<file path="src/rtl/mcu_subsys_sram_arbiter.sv">
// Two-master (CPU, GNSS DMA) to one-slave SRAM arbiter.
// Round-robin at transaction granularity, grant held until the SRAM
// completes. A watchdog terminates transactions the SRAM never answers.
//
//   state   | meaning
//   --------+-----------------------------------------------------------
//   IDLE    | no grant; arbitrate between pending requests
//   GNT_CPU | CPU owns the SRAM port until completion, abort or timeout
//   GNT_DMA | DMA owns the SRAM port until completion, abort or timeout
module mcu_subsys_sram_arbiter #(
  parameter int                ADDR_W         = 32,
  parameter int                DATA_W         = 32,
  parameter int                TIMEOUT_CYCLES = 64,
  parameter logic [DATA_W-1:0] TIMEOUT_RDATA  = 32'hDEAD_BEEF
) (
  input  logic                sys_clk,
  input  logic                rst_n,

  input  logic                cpu_mem_valid,
  output logic                cpu_mem_ready,
  input  logic [ADDR_W-1:0]   cpu_mem_addr,
  input  logic [DATA_W-1:0]   cpu_mem_wdata,
  input  logic [DATA_W/8-1:0] cpu_mem_wstrb,
  output logic [DATA_W-1:0]   cpu_mem_rdata,

  input  logic                dma_mem_valid,
  output logic                dma_mem_ready,
  input  logic [ADDR_W-1:0]   dma_mem_addr,
  input  logic [DATA_W-1:0]   dma_mem_wdata,
  input  logic [DATA_W/8-1:0] dma_mem_wstrb,
  output logic [DATA_W-1:0]   dma_mem_rdata,

  output logic                sram_mem_valid,
  input  logic                sram_mem_ready,
  output logic [ADDR_W-1:0]   sram_mem_addr,
  output logic [DATA_W-1:0]   sram_mem_wdata,
  output logic [DATA_W/8-1:0] sram_mem_wstrb,
  input  logic [DATA_W-1:0]   sram_mem_rdata,

  output logic                timeout_err,
  output logic [1:0]          grant_owner
);

  // Watchdog is a down-counter loaded on grant entry; terminal count 0
  // marks the TIMEOUT_CYCLES-th cycle spent in the grant state.
  localparam bit              WD_ON     = (TIMEOUT_CYCLES != 0);
  localparam int              WD_W      = (TIMEOUT_CYCLES > 1) ? $clog2(TIMEOUT_CYCLES) : 1;
  localparam int              WD_LOAD_I = (TIMEOUT_CYCLES > 0) ? TIMEOUT_CYCLES - 1 : 0;
  localparam logic [WD_W-1:0] WD_LOAD   = WD_LOAD_I[WD_W-1:0];

  typedef enum logic [1:0] {
    IDLE    = 2'b00,
    GNT_CPU = 2'b01,
    GNT_DMA = 2'b10
  } state_t;

  state_t          state;
  state_t          state_nxt;
  logic            last_dma;
  logic            last_dma_nxt;
  logic [WD_W-1:0] wd_cnt;
  logic [WD_W-1:0] wd_cnt_nxt;
  logic            wd_tc;

  assign wd_tc = WD_ON && (wd_cnt == '0);

  // State, round-robin pointer, watchdog and registered grant status.
  always_ff @(posedge sys_clk or negedge rst_n) begin
    if (!rst_n) begin
      state       <= IDLE;
      last_dma    <= 1'b1;
      wd_cnt      <= '0;
      grant_owner <= 2'b00;
    end else begin
      state       <= state_nxt;
      last_dma    <= last_dma_nxt;
      wd_cnt      <= wd_cnt_nxt;
      grant_owner <= 2'(state_nxt);
    end
  end

  // Arbitration, request muxing, completion forwarding and watchdog expiry.
  always_comb begin
    state_nxt      = state;
    last_dma_nxt   = last_dma;
    wd_cnt_nxt     = wd_cnt;
    sram_mem_valid = 1'b0;
    sram_mem_addr  = cpu_mem_addr;
    sram_mem_wdata = cpu_mem_wdata;
    sram_mem_wstrb = cpu_mem_wstrb;
    cpu_mem_ready  = 1'b0;
    cpu_mem_rdata  = '0;
    dma_mem_ready  = 1'b0;
    dma_mem_rdata  = '0;
    timeout_err    = 1'b0;

    case (state)
      IDLE: begin
        wd_cnt_nxt = WD_LOAD;
        if (cpu_mem_valid && dma_mem_valid) begin
          state_nxt = last_dma ? GNT_CPU : GNT_DMA;
        end else if (cpu_mem_valid) begin
          state_nxt = GNT_CPU;
        end else if (dma_mem_valid) begin
          state_nxt = GNT_DMA;
        end
      end

      GNT_CPU: begin
        sram_mem_valid = cpu_mem_valid;
        cpu_mem_rdata  = sram_mem_rdata;
        if (wd_cnt != '0) wd_cnt_nxt = wd_cnt - WD_W'(1);
        if (sram_mem_ready) begin
          cpu_mem_ready = 1'b1;
          state_nxt     = IDLE;
          last_dma_nxt  = 1'b0;
        end else if (!cpu_mem_valid) begin
          // abort: master withdrew, pointer left untouched
          state_nxt = IDLE;
        end else if (wd_tc) begin
          sram_mem_valid = 1'b0;
          cpu_mem_ready  = 1'b1;
          cpu_mem_rdata  = TIMEOUT_RDATA;
          timeout_err    = 1'b1;
          state_nxt      = IDLE;
          last_dma_nxt   = 1'b0;
        end
      end

      GNT_DMA: begin
        sram_mem_valid = dma_mem_valid;
        sram_mem_addr  = dma_mem_addr;
        sram_mem_wdata = dma_mem_wdata;
        sram_mem_wstrb = dma_mem_wstrb;
        dma_mem_rdata  = sram_mem_rdata;
        if (wd_cnt != '0) wd_cnt_nxt = wd_cnt - WD_W'(1);
        if (sram_mem_ready) begin
          dma_mem_ready = 1'b1;
          state_nxt     = IDLE;
          last_dma_nxt  = 1'b1;
        end else if (!dma_mem_valid) begin
          state_nxt = IDLE;
        end else if (wd_tc) begin
          sram_mem_valid = 1'b0;
          dma_mem_ready  = 1'b1;
          dma_mem_rdata  = TIMEOUT_RDATA;
          timeout_err    = 1'b1;
          state_nxt      = IDLE;
          last_dma_nxt   = 1'b1;
        end
      end

      default: begin
        state_nxt = IDLE;
      end
    endcase
  end

endmodule

</file>
<file path="config.mk">
export PLATFORM = ihp-sg13g2
export DESIGN_NAME = mcu_subsys_sram_arbiter
export DESIGN_NICKNAME = d
export VERILOG_FILES = /design/src/rtl/mcu_subsys_sram_arbiter.sv
export SDC_FILE = /design/constraint.sdc
export NUM_CORES = 1
export LEC_CHECK = 0
export BUFFER_PORTS_ARGS = -buffer_cell sg13g2_buf_2
export CAP_MARGIN = 20
export CORE_MARGIN = 35
export CORE_UTILIZATION = 30
export DETAILED_ROUTE_END_ITERATION = 10
export GPL_TIMING_DRIVEN = 0
export MAX_ROUTING_LAYER = Metal4
export PLACE_DENSITY = 0.83
export RECOVER_POWER = 50
export SLEW_MARGIN = 20
export SYNTH_ARGS = -nofsm -noshare
export SYNTH_HDL_FRONTEND = slang
export SYNTH_SLANG_ARGS = --single-unit
</file>
<file path="constraint.sdc">
create_clock -name sys_clk -period 1.1 [get_ports sys_clk]
set_clock_uncertainty 0.15 [all_clocks]
set_input_delay 0.11 -clock sys_clk [delete_from_list [all_inputs] [get_ports sys_clk]]
set_output_delay 0.11 -clock sys_clk [all_outputs]
set_load 0.02 [all_outputs]
</file>
# After elaboration in Yosys (flattened, before gate mapping)
# Cells that the tools add are included.
dict set report totals {
  romBits 0
  ram_bits 0
  output_inout_bits 138
  mem_count 0
  regBits 9
  latch_bits 0
  word_cells 66
  inputBits 173
}
dict set report classes {
  addsub 1
  mul 0
  magnitude_cmp 0
  muxes 45
  shift 0
  bitwise_logic 0
  eq_ne 8
  div_mod_pow 0
  reduce_logical 9
}
# operator n
set ops {}
lappend ops {{$mux W32} 9}
lappend ops {{$mux W1} 20}
lappend ops {{$mux W2} 9}
lappend ops {{$ne A3 B3 Y1 const B} 4}
lappend ops {{$pmux W6 S2} 1}
lappend ops {{$logic_not A6 Y1} 1}
lappend ops {{$mux W6} 1}
lappend ops {{$pmux W1 S2} 3}
lappend ops {{$pmux W2 S3} 1}
lappend ops {{$reduce_bool A6 Y1} 1}
lappend ops {{$sub A6 B1 Y6 const B} 1}
lappend ops {{$reduce_and A5 Y1} 1}
lappend ops {{$mux W4} 1}
lappend ops {{$ne A4 B4 Y1 const B} 1}
lappend ops {{$reduce_bool A2 Y1} 2}
lappend ops {{$eq A2 B1 Y1 const B} 1}
lappend ops {{$eq A2 B2 Y1 const B} 1}
lappend ops {{$logic_not A2 Y1} 1}
lappend ops {{$ne A2 B1 Y1 const B} 1}
lappend ops {{$reduce_and A2 Y1} 1}
lappend ops {{$reduce_or A2 Y1} 1}
lappend ops {{$logic_and A1 B1 Y1} 1}

# Longest topological paths before layout
# Gate-level depths: netlist (run 1).
dict set report logic_depth {
  ltp_word 5
  ltp_mapped 7
}

# Worst setup path before layout (run 1)
# No wires, ideal clock.
dict set report synth_timing {
  kind {register to output}
  startpoint {reg state[0]}
  endpoint {out sram_mem_addr[0]}
  path_slack_ns -0.206
  arrival_time_ns 1.046
  stages_incl_launch_ff 6
  cell_sequence {dfrbpq_1 > nand2b_1 > buf_1 > buf_1 > buf_1 > mux2_1}
}
dict set report synth_via {
  elab_chain_cells 2
}
# item line
set synth_rtl {}
lappend synth_rtl {{start, declared} 57} ;# state_t state;
lappend synth_rtl {{start signal, assigned} 75} ;# state <= state_nxt;
lappend synth_rtl {{$eq A2 B2 Y1} 97} ;# case (state)
lappend synth_rtl {{$mux W32} 97}
lappend synth_rtl {{end, declared} 35} ;# output logic [ADDR_W-1:0] sram_mem_addr,
# No other way between the ends.

# Worst setup path in the final report (run 1)
dict set report layout_timing {
  startpoint {reg wd_cnt[1]}
  endpoint {out dma_mem_rdata[1]}
}
dict set report layout_via {
  elab_chain_cells 5
}
# item line
set layout_rtl {}
lappend layout_rtl {{start, declared} 61} ;# logic [WD_W-1:0] wd_cnt;
lappend layout_rtl {{start signal, assigned} 77} ;# wd_cnt <= wd_cnt_nxt;
lappend layout_rtl {{$logic_not A6 Y1} 65} ;# assign wd_tc = WD_ON && (wd_cnt == '0);
lappend layout_rtl {{$mux W32} 143} ;# end else if (wd_tc) begin
lappend layout_rtl {{$mux W32} 141} ;# end else if (!dma_mem_valid) begin
lappend layout_rtl {{$mux W32} 137} ;# if (sram_mem_ready) begin
lappend layout_rtl {{$mux W32} 97}
lappend layout_rtl {{end, declared} 31} ;# output logic [DATA_W-1:0] dma_mem_rdata,
# No other way between the ends.

==> flow_metrics.py, run 1 <==
metrics = {
    "detailed_routing": {
        "drc": 0,
        "vias": 4345,
        "ant_nets": 0,
        "viasPerCell": 7.05,
        "finalWirelength_um": 37000,
        "detail_route.first_pass.iterations": 5,
        "wl_metal3_um": 15000,
        "wl_per_cell_um": 60.1,
        "drtIter0Drc": 524,
        "wl_metal2_um": 17100,
        "metal4_wirelength_um": 4870,
    },
    "finish": {
        "antenna_cells": 0,
        "multiInputGateArea_sq_um": 2700,
        "regArea_sq_um": 454,
        "final_cells": 616,
        "fin_nets": 790,
        "num-fill-cells": 119,
        "syn2layout_area_growth_pct": 203,
        "final_area_sq_um": 9780,
        "final_common_cell": "buf_2",
        "final_layout_size_suffix_gt1_frac": 0.734,
        "layout_common_cells": "buf_2 (188), buf_8 (142), mux2_1 (64), a21oi_2 (45), inv_1 (28)",
    },
    "global_routing": {
        "grt_overflow_total": 0,
        "antenna_found_initial": 0,
        "grt_pass1_wl_um": 40500,
        "grt_usage": 0.179,
        "grt_max_degree": 9,
        "grt_pass1_vias": 3579,
    },
    "floorplan": {
        "fp.coreArea_sq_um": 10100,
        "io_pins": 311,
        "dieArea_sq_um": 30200,
        "std_cell_rows": 26,
        "taps": 0,
        "die_h_um": 174,
        "initial_utilization": 0.318,
        "die_x_um": 174,
    },
    "place": {
        "place.gp.congestion": 0.842,
        "dpl.hpwl_um": 22500,
        "pre_cts_slack_ns": -0.620,
        "dp_cells": 580,
        "numPortBuffers": 310,
        "dpl_cell_area_sq_um": 6530,
    },
    "timing": {
        "setup_viol": 144,
        "tightest_slew_ns": 0.247,
        "maxSlewHeadroom": 0.901,
        "drv_fanout": 0,
        "min_period_ns": 1.57,
        "hold_violations": 0,
        "hold-worst-slack_ns": 0.0776,
        "setup_ws_ns": -0.471,
        "finalMaxSlewViolations": 0,
        "fin_crit_sh": 1.43,
        "grt_setup_unrepaired": "yes",
        "max_freq_ghz": 0.637,
    },
    "job": {
        "drv_cap": 0,
    },
    "cts": {
        "root_buffer": "buf_4",
        "cts_buffers": 3,
        "htreeDepth": 1,
        "worstSkewPairLatency_ns": 0.17,
        "cts_tree": "done",
        "clkTransAtPathRegs_ns": 0.04,
        "clock-sinks": 9,
        "cts_buffer_depth": 2,
    },
    "yosys": {
        "ys_seq_area_frac": 0.137,
        "ys_ff_latch": 9,
        "synth.distinct_cells": 24,
        "syn-mean-instance-area_sq_um": 12.9,
        "synth_top_area_frac": 0.382,
        "synth_cells": 250,
        "synth_area_leaders": "mux2_1 (38%), a21oi_1 (15%), dfrbpq_1 (14%), and2_1 (5.6%), inv_1 (4.6%)",
        "yosys.area.top_type": "mux2_1",
        "syn_nets": 423,
        "synth_area_sq_um": 3230,
        "synth_warnings": 1,
    },
    "setup_path": {
        "worst-path-max-fanout": 4,
        "path_class": "reg2out",
        "worstSetupStartpointType": "flip-flop",
        "arrival_ns": 1.31,
        "crit_path_end_kind": "output pin",
        "critical_path_required_ns": 0.84,
    },
    "power_and_ir_drop": {
        "clock_power_share": 0.036,
        "power_frac_comb": 0.854,
        "p_int_mw": 3.33,
        "power_frac_seq": 0.110,
        "finalPower_mw": 5.40,
        "powerDensity_nw_per_um2": 552,
        "p_switching_mw": 2.07,
        "netSwitchingFraction": 0.383,
        "leakage_nw": 222,
        "peakVddDrop_mv": 6.00,
    },
    "run_status": {
        "failed_checks": "setup timing",
        "outcome": "finished, violations left",
    },
    "min_path": {
        "hold_class": "in2reg",
    },
}
[worst paths after layout]
kind / start / endpoint / slack (ns) / cells after the start
setup / recovery: wd_cnt[1] / dma_mem_rdata[1] / -0.47 / 8
max in group asynchronous: rst_n / last_dma / 0.10 / 3
hold reg to reg: last_dma / state[0] / 0.20 / 1
min in group asynchronous: rst_n / wd_cnt[5] / 0.38 / 2
setup reg to reg: wd_cnt[1] / last_dma / -0.19 / 7
hold / removal: dma_mem_valid / last_dma / 0.08 / 3
[cells by family (layout without fill, tap and decap cells)]
family / after synthesis / in the layout / share of synthesized area
AO/OA/AOI/OAI: 66 / 66 / 0.193
AND/OR/NAND/NOR: 55 / 55 / 0.163
buffers and inverters: 52 / 418 / 0.125
flip-flops: 9 / 9 / 0.137
multiplexers: 68 / 68 / 0.382
[registers in the layout (all words and copies together), names as in the netlist]
register  count
last_dma      1
state         2
wd_cnt        6
[critical path: stages, from the launching register on]
cell	delay, ns
dfrbpq_2	0.21
nor3_2	0.14
buf_8	0.11
nand4_1	0.12
buf_4	0.14
buf_1	0.10
buf_8	0.09
a21oi_1	0.08
buf_2	0.13
[metal layers]
layer   vias up  share of wire  GRT usage
Metal1     1611              -          -
Metal3      541           0.41      0.192
Metal4        0           0.13    0.00686
Metal2     2193           0.46      0.335
Metal5        -              0          -
[metrics by stage]
| step | util | TNS, ns |
|---|---|---|
| 3_3_place_gp | 0.629 | -21.80 |
| 5_1_grt | 0.964 | -54.33 |
| 4_1_cts | 0.894 | -40.54 |
| 3_5_place_dp | 0.644 | -51.98 |
| 2_1_floorplan | - | -5.07 |
| 6_report | 0.964 | -46.77 |
[power groups by stage]
stage	sequential, mW	clock, mW	combinational (mW)
4_1_cts	0.579	0.180	4.00
5_1_grt	0.598	0.209	4.72
3_5_place_dp	0.587	0	2.56
3_3_place_gp	0.584	0	2.47
2_1_floorplan	0.582	0	1.49
6_report	0.596	0.193	4.61
[synthesized netlist by cell type, drive strengths merged]
master   n
and2    20
a221oi   2
nor3     6
nor2     2
nor2b    3
nor4     1
a21o     2
a21oi   53
a22oi    3
nand2    3
or3      2
nand2b   7
mux2    68
buf     25
nand3b   2
or2      2
dfrbpq   9
inv     27
nand4    3
o21ai    6
nand3    4
[layout make-up]
class	count	area share
inverters	27	0.0150
clock buffers	3	0.00445
clock inverters	1	0.000557
plain buffers	21	0.0568
repair buffers	366	0.600
multi-input cells	189	0.276
flip-flops and latches	9	0.0464
[what timing repair did]
item	4_1_cts	5_1_grt
gates resized for setup	212	77
setup buffers	20	15
endpoints found under the hold margin	2	0
pin swaps	5	15
endpoints found under the setup margin	143	144
hold buffers	2	0
Power figures use the tool's default switching activity.
==> run 2, diff against run 1 <==
--- a/config.mk
+++ b/config.mk
@@ -7,6 +7,7 @@
 export LEC_CHECK = 0
 export BUFFER_PORTS_ARGS = -buffer_cell sg13g2_buf_2
 export CAP_MARGIN = 20
+export CORE_ASPECT_RATIO = 0.7
 export CORE_MARGIN = 35
 export CORE_UTILIZATION = 30
 export DETAILED_ROUTE_END_ITERATION = 10
==> flow_metrics.py, run 2 <==
metrics = {
    "yosys": {
        "ys_ff_latch": 9,
        "synth_warnings": 1,
        "synth_comb_area_leader": "multiplexers",
        "synth.mux.area_fraction": 0.382,
        "synth_compound_area_frac": 0.193,
        "yosys.area.top_type": "mux2_1",
        "syn_nets": 423,
        "synth_cells": 250,
        "yosys-top-cells-count": "mux2_1 (68), a21oi_1 (53), inv_1 (27)",
        "synth_simple_gate_area_frac": 0.163,
        "synth_area_sq_um": 3230,
        "ys_seq_area_frac": 0.137,
        "post-synth-top-count-cell": "mux2_1",
        "synth_area_leaders": "mux2_1 (38%), a21oi_1 (15%), dfrbpq_1 (14%), and2_1 (5.6%), inv_1 (4.6%)",
        "synth_top_area_frac": 0.382,
        "ys.flop_type": "dfrbpq_1",
        "syn-mean-instance-area_sq_um": 12.9,
        "synth-xor-area-share": 0,
        "synth.distinct_cells": 24,
    },
    "timing": {
        "worst-ep-kind": "top-level output",
        "crit_endpoint": "dma_mem_rdata[4]",
    },
    "run_status": {
        "outcome": "did not finish",
        "haltStage": "global routing",
        "error_line": "[ERROR DPL-0038] Utilization greater than 100%, impossible to legalize",
    },
    "global_routing": {
        "grt_max_degree": 9,
    },
    "cts": {
        "htreeDepth": 1,
        "cts_buffer_depth": 2,
        "cts_buffers": 3,
        "root_buffer": "buf_4",
        "clock-sinks": 9,
    },
    "floorplan": {
        "std_cell_rows": 22,
        "die_x_um": 194,
        "io_pins": 311,
        "die_h_um": 157,
        "initial_utilization": 0.313,
    },
    "place": {
        "pre_cts_slack_ns": -0.616,
        "dpl.hpwl_um": 23400,
        "place.gp.congestion": 0.869,
        "numPortBuffers": 310,
    },
}
run 2: stage by stage:
stage | instance area (sq um) | cells | utilization | setup TNS, ns
detailed placement | 6530 | 580 | 0.634 | -52.53
floorplan | 3570 | 250 | - | -5.07
global placement | 6380 | 560 | 0.620 | -21.66
CTS | 9230 | 622 | 0.897 | -42.65
run 2: cell families after synthesis:
logic type,count (synthesis)
AND/OR/NAND/NOR,55
AO/OA/AOI/OAI,66
multiplexers,68
buffers and inverters,52
flip-flops,9
run 2: timing repair:
item,4_1_cts
endpoints found under the hold margin,2
gates resized for setup,228
endpoints found under the setup margin,144
pin swaps,9
cloned,0
setup buffers,39
hold buffers,2
==> run 3, diff against run 2 <==
--- a/config.mk
+++ b/config.mk
@@ -7,13 +7,11 @@
 export LEC_CHECK = 0
 export BUFFER_PORTS_ARGS = -buffer_cell sg13g2_buf_2
 export CAP_MARGIN = 20
-export CORE_ASPECT_RATIO = 0.7
 export CORE_MARGIN = 35
-export CORE_UTILIZATION = 30
+export CORE_UTILIZATION = 33
 export DETAILED_ROUTE_END_ITERATION = 10
 export GPL_TIMING_DRIVEN = 0
-export MAX_ROUTING_LAYER = Metal4
-export PLACE_DENSITY = 0.83
+export PLACE_DENSITY_LB_ADDON = 0.15
 export RECOVER_POWER = 50
 export SLEW_MARGIN = 20
 export SYNTH_ARGS = -nofsm -noshare
==> constraint.sdc (replaced) <==
create_clock -name sys_clk -period 1.43 [get_ports sys_clk]
set_clock_uncertainty 0.15 [all_clocks]
set_input_delay 0.143 -clock sys_clk [delete_from_list [all_inputs] [get_ports sys_clk]]
set_output_delay 0.143 -clock sys_clk [all_outputs]
set_load 0.02 [all_outputs]
==> flow_metrics.py, run 3 (synthesis gave the netlist of run 1 again) <==
metrics = {
    "place": {
        "dpl_cell_area_sq_um": 6180,
        "place.gp.congestion": 0.717,
        "dpl.hpwl_um": 23300,
        "dp_cells": 580,
        "numPortBuffers": 310,
    },
    "global_routing": {
        "grt_pass1_wl_um": 35000,
        "grt_max_degree": 9,
        "grt_overflow_total": 0,
        "antenna_found_initial": 0,
        "grt_usage": 0.120,
        "grt_pass1_vias": 3227,
    },
    "timing": {
        "fin_crit_sh": 1.10,
        "finalMaxSlewViolations": 0,
        "drv_fanout": 0,
        "min_period_ns": 1.57,
        "maxSlewHeadroom": 0.887,
        "setup_ws_ns": -0.137,
        "fin_setup_tns_ns": -6.54,
        "hold_violations": 0,
        "setup_viol": 109,
        "tightest_slew_ns": 0.283,
        "max_freq_ghz": 0.638,
        "grt_setup_unrepaired": "yes",
    },
    "detailed_routing": {
        "wl_per_cell_um": 55.0,
        "drtIter0Drc": 454,
        "vias": 4080,
        "detail_route.first_pass.iterations": 4,
        "ant_nets": 0,
        "viasPerCell": 6.72,
        "finalWirelength_um": 33400,
        "drc": 0,
    },
    "cts": {
        "clock-sinks": 9,
        "cts_buffer_depth": 2,
        "cts_buffers": 3,
        "cts_tree": "done",
        "worstSkewPairLatency_ns": 0.17,
        "clkTransAtPathRegs_ns": 0.04,
        "htreeDepth": 1,
        "root_buffer": "buf_4",
    },
    "setup_path": {
        "worstSetupStartpointType": "flip-flop",
        "crit_path_start": "state[0]",
        "path_class": "reg2out",
        "crit_slowest_cell": "dfrbpq_2",
        "ff2ff_setup_slack_ns": 0.17,
        "worstReg2RegEnd": "wd_cnt[4]",
        "arrival_ns": 1.27,
        "r2r_cells": 5,
        "cp_cell_sequence": "buf_2, buf_4, nand2b_1, buf_2, buf_1, buf_4, a21oi_2, buf_8",
        "regToRegStartpoint": "wd_cnt[0]",
        "crit_end": "cpu_mem_rdata[7]",
        "critPathTopFamily": "buffers and inverters",
        "critPathBufInv": 6,
        "worst-path-stages": 8,
        "critical_path_required_ns": 1.14,
        "critical-path-max-stage-delay_ns": 0.21,
        "worst-path-max-fanout": 8,
        "crit_path_end_kind": "output pin",
    },
    "power_and_ir_drop": {
        "power_frac_comb": 0.833,
        "finalPower_mw": 3.58,
        "powerDensity_nw_per_um2": 408,
        "peakVddDrop_mv": 6.74,
        "power_frac_seq": 0.127,
        "clock_power_share": 0.040,
        "p_int_mw": 2.13,
        "netSwitchingFraction": 0.405,
        "p_switching_mw": 1.45,
        "leakage_nw": 197,
    },
    "floorplan": {
        "fp.coreArea_sq_um": 9300,
        "taps": 0,
        "io_pins": 311,
        "die_h_um": 169,
        "initial_utilization": 0.347,
        "die_x_um": 169,
        "std_cell_rows": 25,
        "dieArea_sq_um": 28500,
    },
    "finish": {
        "syn2layout_area_growth_pct": 172,
        "final_common_cell": "buf_2",
        "final_area_sq_um": 8770,
        "antenna_cells": 0,
        "largest_register_ffs": 6,
        "top_regs": "wd_cnt: 6 flops, state: 2 flops, last_dma: 1 flops",
        "final_util": 0.944,
        "final_cells": 607,
        "final_layout_size_suffix_gt1_frac": 0.674,
        "layout_common_cells": "buf_2 (222), buf_8 (101), mux2_1 (68), a21oi_2 (46), buf_1 (29)",
        "top_register": "wd_cnt",
        "fin_nets": 781,
    },
    "run_status": {
        "outcome": "finished, violations left",
        "failed_checks": "setup timing",
    },
    "min_path": {
        "hold_class": "in2reg",
    },
    "job": {
        "drv_cap": 0,
    },
}
[run 3: what timing repair did]
item / 4_1_cts / 5_1_grt
resized for setup: 162 / 104
endpoints found under the setup margin: 128 / 113
hold buffers: 1 / 0
setup buffers: 15 / 16
endpoints found under the hold margin: 1 / 0
pin swaps: 48 / 17
[run 3: area by class of cell]
cell class	count	area, sq um
Clock buffer	3	43.5
Timing Repair Buffer	355	5000
Buffer	23	483
Inverter	27	147
Clock inverter	1	5.44
Fill cell	152	524
Multi-Input combinational cell	189	2650
Sequential cell	9	450
[run 3: per-layer routing]
| metal | up-vias | global-route usage | wire length (um) |
|---|---|---|---|
| Metal1 | 1596 | - | - |
| Metal2 | 2093 | 0.282 | 15300 |
| Metal3 | 379 | 0.196 | 14900 |
| Metal4 | 12 | 0.00601 | 3020 |
| Metal5 | - | 0.00333 | 147 |
[run 3: tightest hold or removal path, stage by stage]
cell	delay (ns)
buf_2	0.08
nand2b_1	0.07
a221oi_1	0.05
[run 3: worst min path at each step]
stage,from,end,slack [ns],cells past startpoint
finish,cpu_mem_valid,state[0],0.06,3
global route,cpu_mem_valid,state[0],0.06,3
CTS,cpu_mem_valid,state[0],0.03,3
detailed placement,last_dma,state[0],0.15,1
global placement,last_dma,state[0],0.14,1
floorplan,rst_n,last_dma,0.09,0
[run 3: power by group through the flow]
stage | Sequential [mW] | Combinational [mW] | Clock [mW]
3_5_place_dp | 0.448 | 1.86 | 0
4_1_cts | 0.450 | 2.30 | 0.142
5_1_grt | 0.454 | 3.06 | 0.149
6_report | 0.453 | 2.98 | 0.145
2_1_floorplan | 0.443 | 1.03 | 0
3_3_place_gp | 0.444 | 1.80 | 0
[run 3: stage by stage]
stage                     setup WS [ns]  hold slack (ns)
after floorplan                  0.0911           0.0900
after global placement          -0.0909            0.142
after detailed placement         -0.307            0.152
after CTS                       -0.0711           0.0252
after global routing             -0.194           0.0570
final                            -0.137           0.0603
==> run 4, diff against run 3 <==
--- a/config.mk
+++ b/config.mk
@@ -5,11 +5,11 @@
 export SDC_FILE = /design/constraint.sdc
 export NUM_CORES = 1
 export LEC_CHECK = 0
-export BUFFER_PORTS_ARGS = -buffer_cell sg13g2_buf_2
 export CAP_MARGIN = 20
 export CORE_MARGIN = 35
-export CORE_UTILIZATION = 33
+export CORE_UTILIZATION = 35
 export DETAILED_ROUTE_END_ITERATION = 10
+export DONT_BUFFER_PORTS = 1
 export GPL_TIMING_DRIVEN = 0
 export PLACE_DENSITY_LB_ADDON = 0.15
 export RECOVER_POWER = 50
==> flow_metrics.py, run 4 (synthesis gave the netlist of run 1 again) <==
metrics = {
    "detailed_routing": {
        "metal4_wirelength_um": 606,
        "finalWirelength_um": 21000,
        "drtIter0Drc": 170,
        "routed.top_layer": "Metal5",
        "wl_metal2_um": 9420,
        "wl_metal3_um": 10800,
        "viasPerCell": 7.10,
        "wl_per_cell_um": 70.2,
        "detail_route.first_pass.iterations": 4,
        "ant_nets": 0,
        "drc": 0,
        "vias": 2123,
    },
    "setup_path": {
        "path_class": "reg2out",
        "crit_path_start": "wd_cnt[2]",
        "worst-path-max-fanout": 8,
        "crit_end": "cpu_mem_rdata[10]",
        "worstReg2RegEnd": "last_dma",
        "critical_path_required_ns": 1.14,
        "r2r_cells": 6,
        "worstSetupStartpointType": "flip-flop",
        "arrival_ns": 1.16,
        "regToRegStartpoint": "state[0]",
        "crit_path_end_kind": "output pin",
        "ff2ff_setup_slack_ns": 0.12,
    },
    "place": {
        "dpl.hpwl_um": 18800,
        "place.gp.congestion": 0.819,
        "dp_cells": 269,
        "numPortBuffers": 0,
    },
    "timing": {
        "tightest_slew_ns": 0.350,
        "maxSlewHeadroom": 0.861,
        "hold_violations": 0,
        "max_freq_ghz": 0.689,
        "fin_setup_tns_ns": -0.111,
        "grt_setup_unrepaired": "yes",
        "drv_fanout": 0,
        "finalMaxSlewViolations": 0,
        "setup_ws_ns": -0.0216,
        "fin_crit_sh": 1.02,
        "min_period_ns": 1.45,
        "hold-worst-slack_ns": 0.0115,
        "setup_viol": 16,
    },
    "finish": {
        "fin_nets": 473,
        "antenna_cells": 0,
        "top_regs": "wd_cnt: 6 flops, state: 2 flops, last_dma: 1 flops",
        "final_common_cell": "a21oi_2",
        "layout_common_cells": "a21oi_2 (47), mux2_2 (45), inv_1 (28), buf_1 (25), mux2_1 (23)",
        "final_cells": 299,
        "top_register": "wd_cnt",
        "final_layout_size_suffix_gt1_frac": 0.552,
        "syn2layout_area_growth_pct": 45.2,
        "largest_register_ffs": 6,
    },
    "cts": {
        "root_buffer": "buf_4",
        "cts_tree": "done",
        "clock-sinks": 9,
        "cts_buffer_depth": 2,
        "clkTransAtPathRegs_ns": 0.04,
        "htreeDepth": 1,
        "worstSkewPairLatency_ns": 0.17,
        "cts_buffers": 3,
    },
    "global_routing": {
        "grt_overflow_total": 0,
        "antenna_found_initial": 0,
        "grt_pass1_vias": 2067,
        "grt_max_degree": 10,
        "grt_usage": 0.0941,
        "grt_pass1_wl_um": 26100,
    },
    "power_and_ir_drop": {
        "powerDensity_nw_per_um2": 500,
        "finalPower_mw": 2.34,
        "leakage_nw": 297,
        "peakVddDrop_mv": 4.01,
    },
    "floorplan": {
        "dieArea_sq_um": 27600,
        "initial_utilization": 0.372,
        "io_pins": 311,
        "std_cell_rows": 24,
        "fp.coreArea_sq_um": 8670,
        "die_h_um": 166,
        "die_x_um": 166,
        "taps": 0,
    },
    "min_path": {
        "hold_class": "in2reg",
    },
    "run_status": {
        "failed_checks": "setup timing",
        "outcome": "finished, violations left",
    },
    "job": {
        "drv_cap": 0,
    },
}
[run 4: cell types whose count changed in the layout (fill, tap and decap cells not counted), sizes merged]
cell / previous run / this run
dlygate4sd3: 1 / 4
buf: 380 / 69
[run 4: worst min-delay path by stage]
stage                      endpoint  slack (ns)  cells past startpoint     startpoint
after floorplan            last_dma        0.09                      0          rst_n
after global placement    wd_cnt[5]         0.1                      0          rst_n
after detailed placement  wd_cnt[5]         0.1                      0          rst_n
after CTS                  state[1]       0.003                      3  dma_mem_valid
after global routing       state[1]        0.01                      3  dma_mem_valid
final                      state[1]        0.01                      3  dma_mem_valid
[run 4: per-stage QoR]
| stage | utilization | setup WS (ns) | cell area, sq um |
|---|---|---|---|
| detailed placement | 0.388 | -0.342 | 3360 |
| global route | 0.541 | -0.0945 | 4680 |
| floorplan | - | 0.0911 | 3230 |
| CTS | 0.518 | -0.0501 | 4490 |
| finish | 0.541 | -0.0216 | 4680 |
| global placement | 0.372 | -0.153 | 3230 |
[run 4: what timing repair did]
item / in CTS / in global routing
endpoints found under the setup margin: 131 / 120
endpoints found under the hold margin: 11 / 0
pin swaps: 45 / 19
gates resized for setup: 182 / 25
setup buffers: 12 / 13
hold buffers: 4 / 0
[run 4: area by class of cell]
type                    instances  area, sq um
inverters                      27          147
clock inverters                 1         5.44
fillers                       474         3980
repair buffers                 48          876
flip-flops and latches          9          448
clock buffers                   3         43.5
plain buffers                  22          388
multi-input cells             189         2780
[run 4: worst max-delay path, cell delays in order (launching register included)]
cell,delay [ns]
dfrbpq_2,0.19
nor3_2,0.14
buf_8,0.11
nand4_1,0.11
buf_4,0.13
buf_8,0.08
buf_16,0.08
a21oi_2,0.14
[run 4: power breakdown]
group,internal (mW),switching (mW)
Clock,0.0791,0.0615
Sequential,0.410,0.0489
Combinational,0.807,0.934
Total,1.30,1.04
[run 4: per-layer routing]
layer	up-vias	GRT usage
Metal1	975	-
Metal4	8	0.00329
Metal3	93	0.168
Metal2	1047	0.205
Metal5	-	0.00325
